--- config.mk ---
export PLATFORM = ihp-sg13g2
export DESIGN_NAME = trace_capture_ctrl
export DESIGN_NICKNAME = d
export VERILOG_FILES = /design/src/rtl/continuous_monitoring_system_pkg.sv /design/src/rtl/trace_capture_cfg_regs.sv /design/src/rtl/trace_capture_ctrl.sv
export SDC_FILE = /design/constraint.sdc
export NUM_CORES = 1
export LEC_CHECK = 0
export ABC_AREA = 1
export BUFFER_PORTS_ARGS = -buffer_cell sg13g2_buf_4
export CAP_MARGIN = 25
export CELL_PAD_IN_SITES_DETAIL_PLACEMENT = 0
export CELL_PAD_IN_SITES_GLOBAL_PLACEMENT = 2
export CORE_MARGIN = 20
export CORE_UTILIZATION = 35
export CTS_BUF_LIST = sg13g2_buf_4
export CTS_CLUSTER_DIAMETER = 80
export CTS_CLUSTER_SIZE = 6
export DETAILED_ROUTE_END_ITERATION = 6
export MAX_ROUTING_LAYER = Metal4
export PLACE_DENSITY = 0.84
export SLEW_MARGIN = 15
export SYNTH_ARGS = -nofsm -noshare
export SYNTH_HDL_FRONTEND = slang
export SYNTH_HIERARCHICAL = 1
export SYNTH_SLANG_ARGS = --single-unit
--- constraint.sdc ---
create_clock -name clk -period 7.9 [get_ports clk]
set_input_delay 0.79 -clock clk [delete_from_list [all_inputs] [get_ports clk]]
set_output_delay 0.79 -clock clk [all_outputs]
set_load 0.01 [all_outputs]
--- src/rtl/continuous_monitoring_system_pkg.sv ---
// Shared types and constants for the continuous monitoring system.
// Holds the trace capture state encoding, config register offsets and
// CTRL register bit positions.
package continuous_monitoring_system_pkg;

    typedef enum logic [1:0] {
        ST_IDLE   = 2'd0,
        ST_ARMED  = 2'd1,
        ST_ACTIVE = 2'd2,
        ST_DONE   = 2'd3
    } trace_ctrl_state_t;

    localparam int unsigned TRACE_CFG_ADDR_W = 2;
    localparam int unsigned TRACE_CFG_DATA_W = 64;

    localparam logic [TRACE_CFG_ADDR_W-1:0] TRACE_CTRL_ADDR_CTRL   = 2'd0;
    localparam logic [TRACE_CFG_ADDR_W-1:0] TRACE_CTRL_ADDR_START  = 2'd1;
    localparam logic [TRACE_CFG_ADDR_W-1:0] TRACE_CTRL_ADDR_STOP   = 2'd2;
    localparam logic [TRACE_CFG_ADDR_W-1:0] TRACE_CTRL_ADDR_BUDGET = 2'd3;

    localparam int unsigned TRACE_CTRL_BIT_ENABLE = 0;
    localparam int unsigned TRACE_CTRL_BIT_BYPASS = 1;
    localparam int unsigned TRACE_CTRL_BIT_CLEAR  = 2;

endpackage

--- src/rtl/trace_capture_cfg_regs.sv ---
// Config register bank for the trace capture sequencer.
// Ports: clk/rst; cfg_we/cfg_addr/cfg_wdata host write port; state (current
// sequencer state, gates address/budget writes); enable, bypass, clear_pulse
// (one cycle, self-clearing), start_addr, stop_addr, budget.
module trace_capture_cfg_regs
    import continuous_monitoring_system_pkg::*;
#(
    parameter int unsigned PC_WIDTH    = 64,
    parameter int unsigned COUNT_WIDTH = 32
) (
    input  logic                        clk,
    input  logic                        rst,
    input  logic                        cfg_we,
    input  logic [TRACE_CFG_ADDR_W-1:0] cfg_addr,
    input  logic [TRACE_CFG_DATA_W-1:0] cfg_wdata,
    input  trace_ctrl_state_t           state,
    output logic                        enable,
    output logic                        bypass,
    output logic                        clear_pulse,
    output logic [PC_WIDTH-1:0]         start_addr,
    output logic [PC_WIDTH-1:0]         stop_addr,
    output logic [COUNT_WIDTH-1:0]      budget
);

    // Address and budget registers only change while the sequencer is idle.
    always_ff @(posedge clk) begin
        if (rst) begin
            enable      <= 1'b0;
            bypass      <= 1'b0;
            clear_pulse <= 1'b0;
            start_addr  <= '0;
            stop_addr   <= '0;
            budget      <= '0;
        end else begin
            clear_pulse <= 1'b0;
            if (cfg_we) begin
                case (cfg_addr)
                    TRACE_CTRL_ADDR_CTRL: begin
                        enable      <= cfg_wdata[TRACE_CTRL_BIT_ENABLE];
                        bypass      <= cfg_wdata[TRACE_CTRL_BIT_BYPASS];
                        clear_pulse <= cfg_wdata[TRACE_CTRL_BIT_CLEAR];
                    end
                    TRACE_CTRL_ADDR_START:
                        if (state == ST_IDLE) start_addr <= cfg_wdata[PC_WIDTH-1:0];
                    TRACE_CTRL_ADDR_STOP:
                        if (state == ST_IDLE) stop_addr <= cfg_wdata[PC_WIDTH-1:0];
                    TRACE_CTRL_ADDR_BUDGET:
                        if (state == ST_IDLE) budget <= cfg_wdata[COUNT_WIDTH-1:0];
                    default: ;
                endcase
            end
        end
    end

endmodule

--- src/rtl/trace_capture_ctrl.sv ---
// Run-control sequencer for the instruction-trace path: arms on a start PC,
// captures filter-kept instructions into a single-entry output register,
// stops on a stop PC or an accepted-item budget, and counts drops.
// Ports: clk/rst; cfg_* host write port; pc_valid/pc/drop_instr retire
// stream; trace_valid/trace_pc/trace_ready downstream handshake; state,
// items_captured, items_dropped, overflow, done status.
module trace_capture_ctrl
    import continuous_monitoring_system_pkg::*;
#(
    parameter int unsigned PC_WIDTH    = 64,
    parameter int unsigned COUNT_WIDTH = 32
) (
    input  logic                        clk,
    input  logic                        rst,
    input  logic                        cfg_we,
    input  logic [TRACE_CFG_ADDR_W-1:0] cfg_addr,
    input  logic [TRACE_CFG_DATA_W-1:0] cfg_wdata,
    input  logic                        pc_valid,
    input  logic [PC_WIDTH-1:0]         pc,
    input  logic                        drop_instr,
    output logic                        trace_valid,
    output logic [PC_WIDTH-1:0]         trace_pc,
    input  logic                        trace_ready,
    output logic [1:0]                  state,
    output logic [COUNT_WIDTH-1:0]      items_captured,
    output logic [COUNT_WIDTH-1:0]      items_dropped,
    output logic                        overflow,
    output logic                        done
);

    trace_ctrl_state_t          cur_state;
    trace_ctrl_state_t          nxt_state;
    logic                       enable;
    logic                       bypass;
    logic                       clear_pulse;
    logic [PC_WIDTH-1:0]        start_addr;
    logic [PC_WIDTH-1:0]        stop_addr;
    logic [COUNT_WIDTH-1:0]     budget;

    logic                       accept;
    logic                       start_hit;
    logic                       budget_hit;
    logic                       candidate;
    logic                       stop_hit;
    logic                       load;
    logic                       drop;
    logic [COUNT_WIDTH-1:0]     captured_plus;

    trace_capture_cfg_regs #(
        .PC_WIDTH    (PC_WIDTH),
        .COUNT_WIDTH (COUNT_WIDTH)
    ) u_cfg (
        .clk         (clk),
        .rst         (rst),
        .cfg_we      (cfg_we),
        .cfg_addr    (cfg_addr),
        .cfg_wdata   (cfg_wdata),
        .state       (cur_state),
        .enable      (enable),
        .bypass      (bypass),
        .clear_pulse (clear_pulse),
        .start_addr  (start_addr),
        .stop_addr   (stop_addr),
        .budget      (budget)
    );

    assign accept        = trace_valid && trace_ready;
    assign captured_plus = items_captured + COUNT_WIDTH'(accept && !(&items_captured));
    // Budget compares against the count including this cycle's accept, so the
    // sequencer leaves ACTIVE right after the last budgeted item is taken.
    assign budget_hit    = (budget != '0) && (captured_plus >= budget);
    assign start_hit     = (cur_state == ST_ARMED) && enable && pc_valid && (pc == start_addr);
    assign candidate     = enable && pc_valid && (bypass || !drop_instr) && !budget_hit &&
                           ((cur_state == ST_ACTIVE) || start_hit);
    assign stop_hit      = candidate && (pc == stop_addr);
    assign load          = candidate && (!trace_valid || accept);
    assign drop          = candidate && !load;

    // Next-state logic.
    always_comb begin
        nxt_state = cur_state;
        if (!enable) begin
            nxt_state = ST_IDLE;
        end else begin
            case (cur_state)
                ST_IDLE:   nxt_state = ST_ARMED;
                ST_ARMED:  if (start_hit) nxt_state = (stop_hit || budget_hit) ? ST_DONE : ST_ACTIVE;
                ST_ACTIVE: if (stop_hit || budget_hit) nxt_state = ST_DONE;
                ST_DONE:   nxt_state = ST_DONE;
                default:   nxt_state = ST_IDLE;
            endcase
        end
    end

    // State register, output item register and counters.
    always_ff @(posedge clk) begin
        if (rst) begin
            cur_state      <= ST_IDLE;
            done           <= 1'b0;
            trace_valid    <= 1'b0;
            trace_pc       <= '0;
            items_captured <= '0;
            items_dropped  <= '0;
            overflow       <= 1'b0;
        end else begin
            cur_state <= nxt_state;
            done      <= (nxt_state == ST_DONE);

            // Disabling discards a pending item without counting it.
            if (!enable) begin
                trace_valid <= 1'b0;
            end else if (load) begin
                trace_valid <= 1'b1;
                trace_pc    <= pc;
            end else if (accept) begin
                trace_valid <= 1'b0;
            end

            // Clear has priority over same-cycle accept/drop accounting.
            if (clear_pulse) begin
                items_captured <= '0;
                items_dropped  <= '0;
                overflow       <= 1'b0;
            end else begin
                items_captured <= captured_plus;
                if (drop) begin
                    items_dropped <= items_dropped + COUNT_WIDTH'(!(&items_dropped));
                    overflow      <= 1'b1;
                end
            end
        end
    end

    assign state = cur_state;

endmodule

# Word-level counts from Yosys, hierarchy flattened
# Index checks and enable logic that the tools add are counted.
[totals] reg_bits=296 elab_cells=72 output_inout_bits=133 in_bits=136
[op_classes] bitwise_logic=3 eq_ne=9 n_addsub=2 mux=7 reduce_logical=37 order_cmp=1
[op_table] cell="$eq 64x64->1" count=2
[op_table] cell="$add 32x1->32" count=2
[op_table] cell="$reduce_and 32->1" count=2
[op_table] cell="$ge 32x32->1" count=1
[op_table] cell="$reduce_bool 32->1" count=1
[op_table] cell="$logic_and 1x1->1" count=13
[op_table] cell="$eq 2x2->1 const B" count=5
[op_table] cell="$reduce_and 3->1" count=3
[op_table] cell="$pmux 2 s4" count=1
[op_table] cell="$logic_not 1->1" count=6
[op_table] cell="$mux 2" count=3
[op_table] cell="$eq 2x1->1 const B" count=2
[op_table] cell="$logic_not 2->1" count=2
[op_table] cell="$logic_or 1x1->1" count=4
[op_table] cell="$reduce_and 2->1" count=2
[op_table] cell="$reduce_or 2->1" count=2
[op_table] cell="$mux 1" count=3
[op_table] cell="$not 1->1" count=3
[op_table] cell="$reduce_or 3->1" count=1
[op_table] cell="$reduce_bool 2->1" count=1

# Depth between registers and ports, before layout
# Gate-level depths: netlist of the first run.
[depth] ltp_word=16 mapped_depth=38 depth_no_buf=34

# By module
# The synthesis of the first run kept the hierarchy.
[by_module_without_submodules] mod="trace_capture_ctrl" instances=1 cells_per_inst=1280 area_each_um2=17580.7 seq_area_each_um2=6515.5
[by_module_without_submodules] mod="trace_capture_cfg_regs" instances=1 cells_per_inst=990 area_each_um2=15585.7 seq_area_each_um2=7985.2

# Worst setup path before layout of the first run
# OpenSTA, ideal clock, no wires.
[synth_path] path_type="input to register" from="input port trace_ready" to="register trace_pc[10]" path_buffers=3 t_arrival_ns=2.981 required_ns=7.783 setup_slack_ns=4.802 cell_stages=27 setup_time_ns=0.117 path_cell_list="nand2_1 > inv_1 > nand3_1 > nor2_2 > nand2_2 > nor2_2 > nand3b_1 > nor2b_2 > nand3_1 > nor2b_2 > nand3_1 > xor2_1 > or2_1 > nand3_1 > nor2_1 > nand2_1 > nor2b_2 > nand2_2 > nand2_2 > nand2_2 > buf_8 > nand2_2 > nor2_2 > buf_8 > buf_16 > nor2_2 > nor2_2"
[synth_via] elab_chain_len=10 elab_cells_between_ends=11 cone_classes="add/sub: 1; order compare: 1; reduce/logical: 9"
[synth_lines] element="from (decl)" line="trace_capture_ctrl.sv:23" text="input logic trace_ready,"
[synth_lines] element="$logic_and 1x1->1 *" line="trace_capture_ctrl.sv:67" text="assign accept = trace_valid && trace_ready;"
[synth_lines] element="$logic_and 1x1->1" line="trace_capture_ctrl.sv:68" text="assign captured_plus = items_captured + COUNT_WIDTH'(accept && !(&items_captured));"
[synth_lines] element="$add 32x1->32" line="trace_capture_ctrl.sv:68"
[synth_lines] element="$ge 32x32->1" line="trace_capture_ctrl.sv:71" text="assign budget_hit = (budget != '0) && (captured_plus >= budget);"
[synth_lines] element="$logic_and 1x1->1" line="trace_capture_ctrl.sv:71"
[synth_lines] element="$logic_not 1->1" line="trace_capture_ctrl.sv:73" text="assign candidate = enable && pc_valid && (bypass || !drop_instr) && !budget_hit &&"
[synth_lines] element="$logic_and 1x1->1 (2 in a row)" line="trace_capture_ctrl.sv:73"
[synth_lines] element="$logic_and 1x1->1 *" line="trace_capture_ctrl.sv:76" text="assign load = candidate && (!trace_valid || accept);"
[synth_lines] element="$reduce_and 2->1 (no source line) *"
[synth_lines] element="to (signal assigned)" line="trace_capture_ctrl.sv:114" text="trace_pc <= pc;"
[synth_lines] element="to (decl)" line="trace_capture_ctrl.sv:22" text="output logic [PC_WIDTH-1:0] trace_pc,"
# Mark *: on every way between the ends. The rest lies on a longest branch, timed or not.
# A chain may end at the register's enable or synchronous reset.

# Worst setup path in the final report of the first run
[layout_path] from="input port trace_ready" to="register trace_pc[49]"
# Same word-level chain as after synthesis.

==> run_results.csv, run 1 <==
group,metric,value,unit
status,status,"finished clean",
synthesis,ys_seq_area_share,43.72,%
final_layout,syn2layout_area_growth,19.23,%
place,portBuffers,268,
place,dpl_worst_slack,3.269,ns
global_routing,grt_max_degree,9,
clocking,cts_root_buf,"buf_4",
drt,post-route-drc-count,0,
place,gp_congestion,0.6855,
worst_setup_path,worst-path-max-fanout,8,
sta,period_minus_slack,4.256,ns
global_routing,grt_pass1_vias,16990,
worst_setup_path,cp-end-kind,"flop",
worst_setup_path,critPathRequiredTime,8.25,ns
floorplan,core_area,92900,um^2
floorplan,io_pins,269,
floorplan,die_w,347.8,um
floorplan,die_h,347.8,um
drt,avgRoutedWirePerCell,30.47,um
place,dp_hpwl,75080,um
final_layout,drive_gt1_share,21.46,%
sta,relSlewSlack,80.81,%
synthesis,synth_top_area_cell,"dfrbpq_1",
sta,setup_viol,0,
sta,setup_ws,3.644,ns
floorplan,die-area,121000,um^2
synthesis,synthFlopType,"dfrbpq_1",
clocking,htree_levels,3,
synthesis,synth_cell_type_count,37,
job,drv_cap,0,
drt,dr.pass1.iters,5,
min_path,hp-class,"reg -> reg",
clocking,clk_latency,0.47,ns
clocking,clkSlewWorstSetupHoldPaths,0.05,ns
floorplan,rows,80,
worst_setup_path,cp.arrival,4.60,ns
sta,timing.hold.ws,0.3051,ns
drt,postRouteAntennaNets,0,
sta,clock_skew,0.02653,ns
sta,final.setup.tns,0,ns
sta,grt_setup_unrepaired,"false",
synthesis,ys.warnings.count,4,
clocking,cts.path.max_buffers,3,
floorplan,start_util,35.70,%
sta,slew_viol_final,0,
clocking,cts_hold_buffers,0,
global_routing,grt.total_usage,13.13,%
clocking,clock_sinks,296,
synthesis,syn_inst,2270,
drt,drt-initial-drc-count,810,
place,dpl_cell_area,38560,um^2
sta,hold_viol,0,
sta,timing.fmax,235.0,MHz
clocking,cts_tree,"built",
synthesis,avgSynthCellArea,14.61,um^2
final_layout,nNetsFinal,3075,
drt,viasPerCell,5.566,
synthesis,synth.area.top_cells,"dfrbpq_1 44%, nand2_1 8.9%, nand4_1 7.1%",
synthesis,synth_top_area_share,43.72,%
clocking,cts_resized,0,
synthesis,synth.cell_area,33170,um^2
clocking,postCtsSetupRepairBufs,0,
final_layout,final_area,39540,um^2
pwr,p_per_area,77.75,nW/um^2
final_layout,fillers,5859,
worst_setup_path,critPathKind,"in -> reg",
sta,fanout_violations,0,
drt,drt_wl_total,89860,um
global_routing,grt_pass1_wl,130300,um
drt,vias,16410,
clocking,cts_inserted_buffers,60,
sta,worstMarginPinSlew,0.4811,ns
pwr,p_leak,3491,nW
global_routing,antenna_found_initial,0,
pwr,peakVddDrop,2145,uV
global_routing,grt_overflow,0,
worst_setup_path,worst_setup_path_start_kind,"input pin",
sta,finalCritPeriodShare,53.87,%
final_layout,antenna_cells,0,
synthesis,synth_seq_cells,296,
floorplan,tap_cells,0,
[per-layer routing]
| layer | wire length, um | part of all wire [%] | global-route usage, % |
|---|---|---|---|
| Metal4 | 2246 | 2.5 | 0.04865 |
| Metal2 | 46540 | 52 | 22.89 |
| Metal5 | 0 | 0 | - |
| Metal3 | 41070 | 46 | 15.78 |
[synthesized netlist by cell type, types with 2 or more instances]
| cell | instances |
|---|---|
| a21oi_1 | 50 |
| a22oi_1 | 23 |
| and2_1 | 6 |
| and4_1 | 3 |
| buf_1 | 61 |
| buf_16 | 13 |
| buf_2 | 25 |
| buf_4 | 15 |
| buf_8 | 19 |
| dfrbpq_1 | 296 |
| inv_1 | 287 |
| inv_2 | 5 |
| nand2_1 | 408 |
| nand2_2 | 33 |
| nand2b_1 | 25 |
| nand3_1 | 32 |
| nand3b_1 | 4 |
| nand4_1 | 217 |
| nor2_1 | 172 |
| nor2_2 | 188 |
| nor2b_1 | 108 |
| nor2b_2 | 4 |
| nor3_1 | 23 |
| nor3_2 | 63 |
| nor4_1 | 33 |
| o21ai_1 | 13 |
| or2_1 | 6 |
| tiehi | 2 |
| xnor2_1 | 52 |
| xor2_1 | 77 |
[critical path: stages]
cell and delay (ns):
buf_4 0.07, nand2_1 0.11, inv_1 0.11, nand3_1 0.14
nor2_2 0.08, nand2_2 0.08, nor2_2 0.13, nand3b_1 0.16
nor2b_2 0.13, nand3_1 0.22, nor2b_2 0.17, nand3_1 0.22
xor2_1 0.20, or2_1 0.12, and2_1 0.09, nand2_1 0.07
a21oi_2 0.08, nand2_2 0.11, nand2_2 0.07, buf_1 0.22
buf_1 0.22, buf_1 0.20, buf_1 0.16, buf_1 0.19
buf_1 0.22, nand4_1 0.15, nand2_1 0.07, nor2_2 0.03
[sequential cells by signal (all words and copies together) (netlist names), 2 cells and up]
register and count:
items_captured 32, items_dropped 32, state 2, trace_pc 64
u_cfg/budget 32, u_cfg/start_addr 64, u_cfg/stop_addr 64
[placed cells by master, fill, tap and decap left out, types with 50 or more instances in the layout]
cell type | netlist | final
buf_1 | 61 | 178
nor2_2 | 188 | 188
dfrbpq_1 | 296 | 296
nand2_1 | 408 | 408
nand4_1 | 217 | 217
xor2_1 | 77 | 77
nor2b_1 | 108 | 108
inv_1 | 287 | 291
tiehi | 2 | 296
a21oi_1 | 50 | 50
buf_4 | 15 | 333
xnor2_1 | 52 | 52
nor2_1 | 172 | 172
nor3_2 | 63 | 63
[where the power goes]
group          switching (mW)  internal, mW
Sequential             0.0254          2.07
Clock                   0.389         0.305
Combinational           0.175         0.106
Total                   0.590          2.48
[metrics by stage]
stage,total power [mW],cells,utilization [%]
floorplan,2.287,2564,-
global route,3.179,2949,42.57
finish,3.075,2949,42.57
global placement,2.400,2877,41.51
detailed placement,2.402,2877,41.51
CTS,3.081,2949,42.57
[path summary, 6_finish.rpt]
check	from	endpoint	slack, ns	cells after the start
worst max-delay path	trace_ready	trace_pc[49]$_SDFFE_PP0P_	3.64	28
worst min-delay path	overflow$_SDFFE_PP0P_	overflow$_SDFFE_PP0P_	0.31	2
worst max register to register	items_captured[20]$_SDFF_PP0_	trace_pc[49]$_SDFFE_PP0P_	3.68	30
worst min register to register	overflow$_SDFFE_PP0P_	overflow$_SDFFE_PP0P_	0.31	2
[cell type report]
type	count	area, um^2	area share, %
clock buffer	65	943.5	2.386
clock inverter	7	43.55	0.1101
inverter	293	1617	4.088
multi-input combinational	1546	15110	38.21
sequential	296	14500	36.67
tie	296	2148	5.432
timing repair buffer	446	5182	13.10
[cell families after synthesis]
logic type / after synthesis / synth area share (%)
AO/OA/AOI/OAI: 89 / 2.601
XOR/XNOR: 129 / 5.646
buffers and inverters: 426 / 10.68
flip-flops: 296 / 43.72
other: 2 / 0.04376
AND/OR/NAND/NOR: 1328 / 37.31
(Power assumes the default switching activity.)
==> run 2: changes to the inputs <==
clock period = 4.4 ns   (was 7.9 ns; I/O delays follow)
==> run 2 against run 1 <==
Largest power group unchanged. Setup slack lost 2.9 ns. Utilization grew 0.13 points. Final cell count grew 0.34%. Flip-flop and latch count is the same.
==> run_results.csv, run 2 (synthesis results as in run 1) <==
group,metric,value,unit
drt,vias,16350,
sta,worstMarginPinSlew,0.5045,ns
pwr,peakVddDrop,8339,uV
floorplan,die-area,121000,um^2
clocking,postCtsSetupRepairBufs,0,
worst_setup_path,critPathRequiredTime,4.74,ns
final_layout,syn2layout_area_growth,19.60,%
pwr,clockPowerShare,22.7,%
status,status,"finished clean",
drt,drt-initial-drc-count,913,
pwr,p_sw,1.062,mW
clocking,clkSlewWorstSetupHoldPaths,0.05,ns
final_layout,top_regs,"trace_pc: 64 flops, u_cfg/start_addr: 64 flops, u_cfg/stop_addr: 64 flops",
floorplan,tap_cells,0,
pwr,switching_share,19.23,%
drt,wl_metal3,41160,um
final_layout,final_area,39670,um^2
drt,post-route-drc-count,0,
worst_setup_path,cp.arrival,3.96,ns
global_routing,grt_pass1_wl,130700,um
sta,final.setup.tns,0,ns
pwr,p_int,4.458,mW
clocking,clock_sinks,296,
final_layout,nNetsFinal,3085,
sta,slew_viol_final,0,
clocking,cts_tree,"built",
sta,hold_viol,0,
floorplan,die_h,347.8,um
worst_setup_path,critPathKind,"reg -> reg",
place,portBuffers,268,
clocking,cts_resized,0,
final_layout,layout_common_cells,"408 x nand2_1, 335 x buf_4, 296 x dfrbpq_1, 296 x tiehi, 291 x inv_1",
min_path,hp-class,"in -> reg",
clocking,cts_root_buf,"buf_4",
clocking,clk_latency,0.46,ns
drt,dr.pass1.iters,5,
pwr,combPwrFrac,9.1,%
floorplan,die_w,347.8,um
drt,route.layer.metal2.wl,46950,um
clocking,cts_inserted_buffers,61,
pwr,p_per_area,139.3,nW/um^2
sta,setup_viol,0,
sta,timing.fmax,276.2,MHz
place,dp_hpwl,75280,um
worst_setup_path,worst_setup_path_start_kind,"flop",
clocking,cts_hold_buffers,0,
floorplan,io_pins,269,
drt,drt_wl_total,89520,um
floorplan,core_area,92900,um^2
drt,avgRoutedWirePerCell,30.25,um
pwr,seqPwrFrac,68.1,%
global_routing,grt_pass1_vias,17010,
worst_setup_path,worst-path-max-fanout,8,
place,dpl_cell_area,38670,um^2
clocking,cts.path.max_buffers,3,
drt,viasPerCell,5.525,
pwr,p_leak,3471,nW
sta,relSlewSlack,79.88,%
clocking,htree_levels,3,
global_routing,grt_overflow,0,
pwr,finalPower,5.524,mW
final_layout,drive_gt1_share,21.76,%
place,gp_congestion,0.6914,
job,drv_cap,0,
worst_setup_path,cp-end-kind,"flop",
global_routing,grt_max_degree,9,
sta,fanout_violations,0,
final_layout,antenna_cells,0,
global_routing,antenna_found_initial,0,
sta,grt_setup_unrepaired,"false",
drt,route.metal4.wl,1421,um
final_layout,layout_commonest_cell,"nand2_1",
sta,finalCritPeriodShare,82.30,%
floorplan,rows,80,
floorplan,start_util,35.70,%
global_routing,grt.total_usage,13.14,%
sta,period_minus_slack,3.621,ns
sta,clock_skew,0.02862,ns
drt,postRouteAntennaNets,0,
-- run 2: metrics by stage --
stage	hold slack, ns	setup slack (ns)	std cells	util, %
2_1_floorplan	0.2839	1.652	2564	-
3_3_place_gp	0.2933	0.6850	2886	41.62
3_5_place_dp	0.2966	0.6011	2886	41.62
4_1_cts	0.1348	0.7774	2959	42.70
5_1_grt	0.1017	0.3706	2959	42.70
6_report	0.1679	0.7790	2959	42.70
-- run 2: worst paths after layout --
path / startpoint / to / slack, ns / depth (start not counted)
max: items_captured[20]$_SDFF_PP0_ / items_dropped[27]$_SDFFE_PP0P_ / 0.78 / 27
min: cfg_wdata[13] / u_cfg/start_addr[13]$_SDFFE_PP0P_ / 0.17 / 3
max reg2reg: items_captured[20]$_SDFF_PP0_ / items_dropped[27]$_SDFFE_PP0P_ / 0.78 / 27
min reg2reg: overflow$_SDFFE_PP0P_ / overflow$_SDFFE_PP0P_ / 0.30 / 2
-- run 2: power groups by stage --
stage                     combinational [mW]  sequential [mW]  clock, mW
final                                  0.505             3.76       1.25
after global routing                   0.560             3.77       1.39
after CTS                              0.500             3.76       1.27
after detailed placement               0.497             3.82          0
after global placement                 0.495             3.81          0
after floorplan                        0.314             3.79          0
-- run 2: final cells by class --
type,count,area [um^2]
clock buffers,65,943.5
clock inverters,8,58.06
fillers,5918,53230
inverters,293,1617
multi-input cells,1546,15110
flip-flops and latches,296,14500
tie cells,296,2148
repair buffers,455,5291
-- run 2: critical path, cell delays in order (launching register included) --
cell and delay (ns):
dfrbpq_1 0.22, nand2_1 0.07, nor2_2 0.05, nand2_1 0.07
nor2b_1 0.07, nand3_1 0.09, nand3_1 0.12, nor2_2 0.08
nand2_2 0.08, nor2_2 0.13, nand3b_1 0.15, nor2b_2 0.12
nand3_1 0.21, nor2b_2 0.16, nand3_1 0.20, xor2_1 0.18
or2_1 0.12, and2_1 0.09, nand2_1 0.07, a21oi_2 0.08
nand2_2 0.10, nand2_2 0.12, buf_1 0.17, buf_1 0.17
buf_1 0.16, buf_1 0.20, nand4_1 0.14, a21oi_1 0.09
-- run 2: layer usage --
metal,vias to the layer above,GRT usage [%],share of wire [%]
Metal5,-,-,0
Metal4,0,0,1.6
Metal3,259,15.81,46
Metal2,7521,22.95,52
Metal1,8569,-,-
==> run 3: changes to the inputs <==
ABC_AREA = 0   (was 1)
PLACE_DENSITY = 0.8   (was 0.84)
clock period = 3.8 ns   (was 4.4 ns; I/O delays follow)
==> run 3 against run 2 <==
Die area shrank 4.7%. Final cell count shrank 20%. Fmax grew 6.7%. Setup slack lost 0.37 ns. Clock power grew 15%. Area after synthesis shrank 5.3%. Utilization shrank 0.10 points. Critical path depth shrank 10. Flip-flop and latch count is the same.
==> run_results.csv, run 3 <==
group,metric,value,unit
drt,avgRoutedWirePerCell,33.03,um
clocking,clock_sinks,296,
floorplan,die_h,339.5,um
global_routing,grt.total_usage,12.09,%
place,dp_hpwl,64590,um
sta,slew_viol_final,0,
worst_setup_path,slowest_delay,0.29,ns
sta,fanout_violations,0,
worst_setup_path,critPathRequiredTime,4.11,ns
floorplan,die-area,115300,um^2
floorplan,start_util,35.61,%
sta,worstMarginPinSlew,0.5054,ns
sta,grt_setup_unrepaired,"false",
pwr,p_per_area,165.4,nW/um^2
worst_setup_path,r2r_setup_slack,0.41,ns
clocking,clk_latency,0.45,ns
global_routing,grt_overflow,0,
global_routing,grt_pass1_wl,113800,um
place,portBuffers,268,
drt,vias,13310,
worst_setup_path,worst-path-max-fanout,8,
final_layout,nNetsFinal,2495,
synthesis,synth_seq_cells,296,
final_layout,final_area,37560,um^2
sta,clock_skew,0.03256,ns
final_layout,fillers,5404,
final_layout,layout_commonest_cell,"buf_4",
sta,period_minus_slack,3.393,ns
worst_setup_path,critPathKind,"reg -> reg",
global_routing,grt_pass1_vias,14420,
place,gp_congestion,0.6939,
worst_setup_path,cp.arrival,3.70,ns
drt,dr.pass1.iters,4,
clocking,cts_tree,"built",
pwr,p_leak,3346,nW
final_layout,antenna_cells,0,
synthesis,synth_top_area_share,46.18,%
place,dpl_cell_area,36550,um^2
drt,route.metal4.wl,750,um
final_layout,top_regs,"trace_pc: 64 flops, u_cfg/start_addr: 64 flops, u_cfg/stop_addr: 64 flops",
sta,finalCritPeriodShare,89.29,%
floorplan,rows,78,
final_layout,syn2layout_area_growth,19.62,%
sta,timing.fmax,294.7,MHz
job,drv_cap,0,
synthesis,synth_top_area_cell,"dfrbpq_1",
pwr,peakVddDrop,2388,uV
drt,post-route-drc-count,0,
synthesis,synth_common_cells,"300 x nor2b_1, 296 x dfrbpq_1, 220 x mux2_1",
worst_setup_path,critPathBufInv,5,
synthesis,synth.area.top_cells,"dfrbpq_1 46%, mux2_1 13%, nor2b_1 8.7%",
worst_setup_path,cp-end-kind,"flop",
drt,wl_metal3,36160,um
global_routing,antenna_found_initial,0,
synthesis,syn_inst,1725,
drt,drt-initial-drc-count,469,
synthesis,synthFlopType,"dfrbpq_1",
clocking,htree_levels,3,
synthesis,avgSynthCellArea,18.20,um^2
drt,postRouteAntennaNets,0,
global_routing,grt_max_degree,9,
status,status,"finished clean",
worst_setup_path,cp_cell_sequence,"buf_1 > and4_1 > nand4_1 > a21oi_2 > buf_1 > nand3_1 > mux2_1 > and4_1 > o21ai_1 > a221oi_1 > a221oi_1 > o21ai_1 > buf_8 > buf_4 > buf_1 > mux2_1 > nor2b_1",
synthesis,ys.warnings.count,4,
sta,setup_viol,0,
clocking,cts.path.max_buffers,3,
floorplan,core_area,88170,um^2
worst_setup_path,cpMostUsedCell,"buf_1",
worst_setup_path,crit_family,"simple AND/OR/NAND/NOR gates",
pwr,finalPower,6.213,mW
clocking,cts_inserted_buffers,60,
synthesis,ys_seq_area_share,46.18,%
sta,relSlewSlack,79.85,%
worst_setup_path,cp_slowest_cell,"and4_1",
final_layout,layout_common_cells,"335 x buf_4, 300 x nor2b_1, 296 x dfrbpq_1, 296 x tiehi, 220 x mux2_1",
floorplan,tap_cells,0,
drt,viasPerCell,5.626,
floorplan,io_pins,269,
sta,hold_viol,0,
drt,route.layer.metal2.wl,41240,um
clocking,clkSlewWorstSetupHoldPaths,0.04,ns
floorplan,die_w,339.5,um
drt,drt_wl_total,78160,um
worst_setup_path,worst_setup_path_start_kind,"flop",
synthesis,synth_cell_type_count,37,
final_layout,drive_gt1_share,15.60,%
synthesis,synth.cell_area,31400,um^2
synthesis,synth_most_common_cell,"nor2b_1",
min_path,hp-class,"in -> reg",
sta,final.setup.tns,0,ns
clocking,cts_root_buf,"buf_4",
==> run 3: path summary, 6_finish.rpt <==
kind	from	cells after the start	end
hold / removal	cfg_we	2	u_cfg/clear_pulse$_SDFF_PP0_
hold reg to reg	overflow$_SDFFE_PP0P_	2	overflow$_SDFFE_PP0P_
setup / recovery	items_captured[4]$_SDFF_PP0_	17	trace_pc[25]$_SDFFE_PP0P_
setup reg to reg	items_captured[4]$_SDFF_PP0_	17	trace_pc[25]$_SDFFE_PP0P_
==> run 3: cell families after synthesis <==
family | share of synthesized area [%]
compound gates | 4.581
xor+xnor | 7.212
mux | 13.41
simple gates | 22.02
other cells | 0.04623
buf+inv | 6.542
flops | 46.18
==> run 3: report_power, final <==
group / switching, mW / internal, mW
Clock: 0.800 / 0.634
Sequential: 0.0306 / 4.27
Combinational: 0.249 / 0.225
Total: 1.08 / 5.13
==> run 3: final cells by class <==
type,count,area (um^2),area share [%]
multi-input combinational,1263,14830,39.48
clock inverter,4,34.47,0.09178
clock buffer,65,943.5,2.512
timing repair buffer,397,4859,12.94
sequential,296,14500,38.61
tie,296,2148,5.720
inverter,45,244.9,0.6521
==> run 3: timing repair <==
action / CTS / global route
setup buffers: 0 / 3
hold endpoints to repair: 0 / 0
hold buffers: 0 / 0
endpoints found under the setup margin: 0 / 55
resized for setup: 0 / 0
==> run 3: stage by stage <==
stage | worst slack (ns) | cells | hold slack, ns | util, %
floorplan | 1.152 | 2019 | 0.2852 | -
global placement | 0.2635 | 2294 | 0.2754 | 41.46
detailed placement | 0.2812 | 2294 | 0.2812 | 41.46
CTS | 0.2559 | 2363 | 0.07824 | 42.57
global route | 0.002202 | 2366 | 0.04124 | 42.60
finish | 0.4070 | 2366 | 0.1235 | 42.60
==> run 3: per-layer routing <==
metal | global-route usage, % | vias to the layer above | share of wire (%)
Metal5 | - | - | 0
Metal4 | 0 | 0 | 0.96
Metal3 | 14.68 | 129 | 46
Metal2 | 20.93 | 6081 | 53
Metal1 | - | 7100 | -
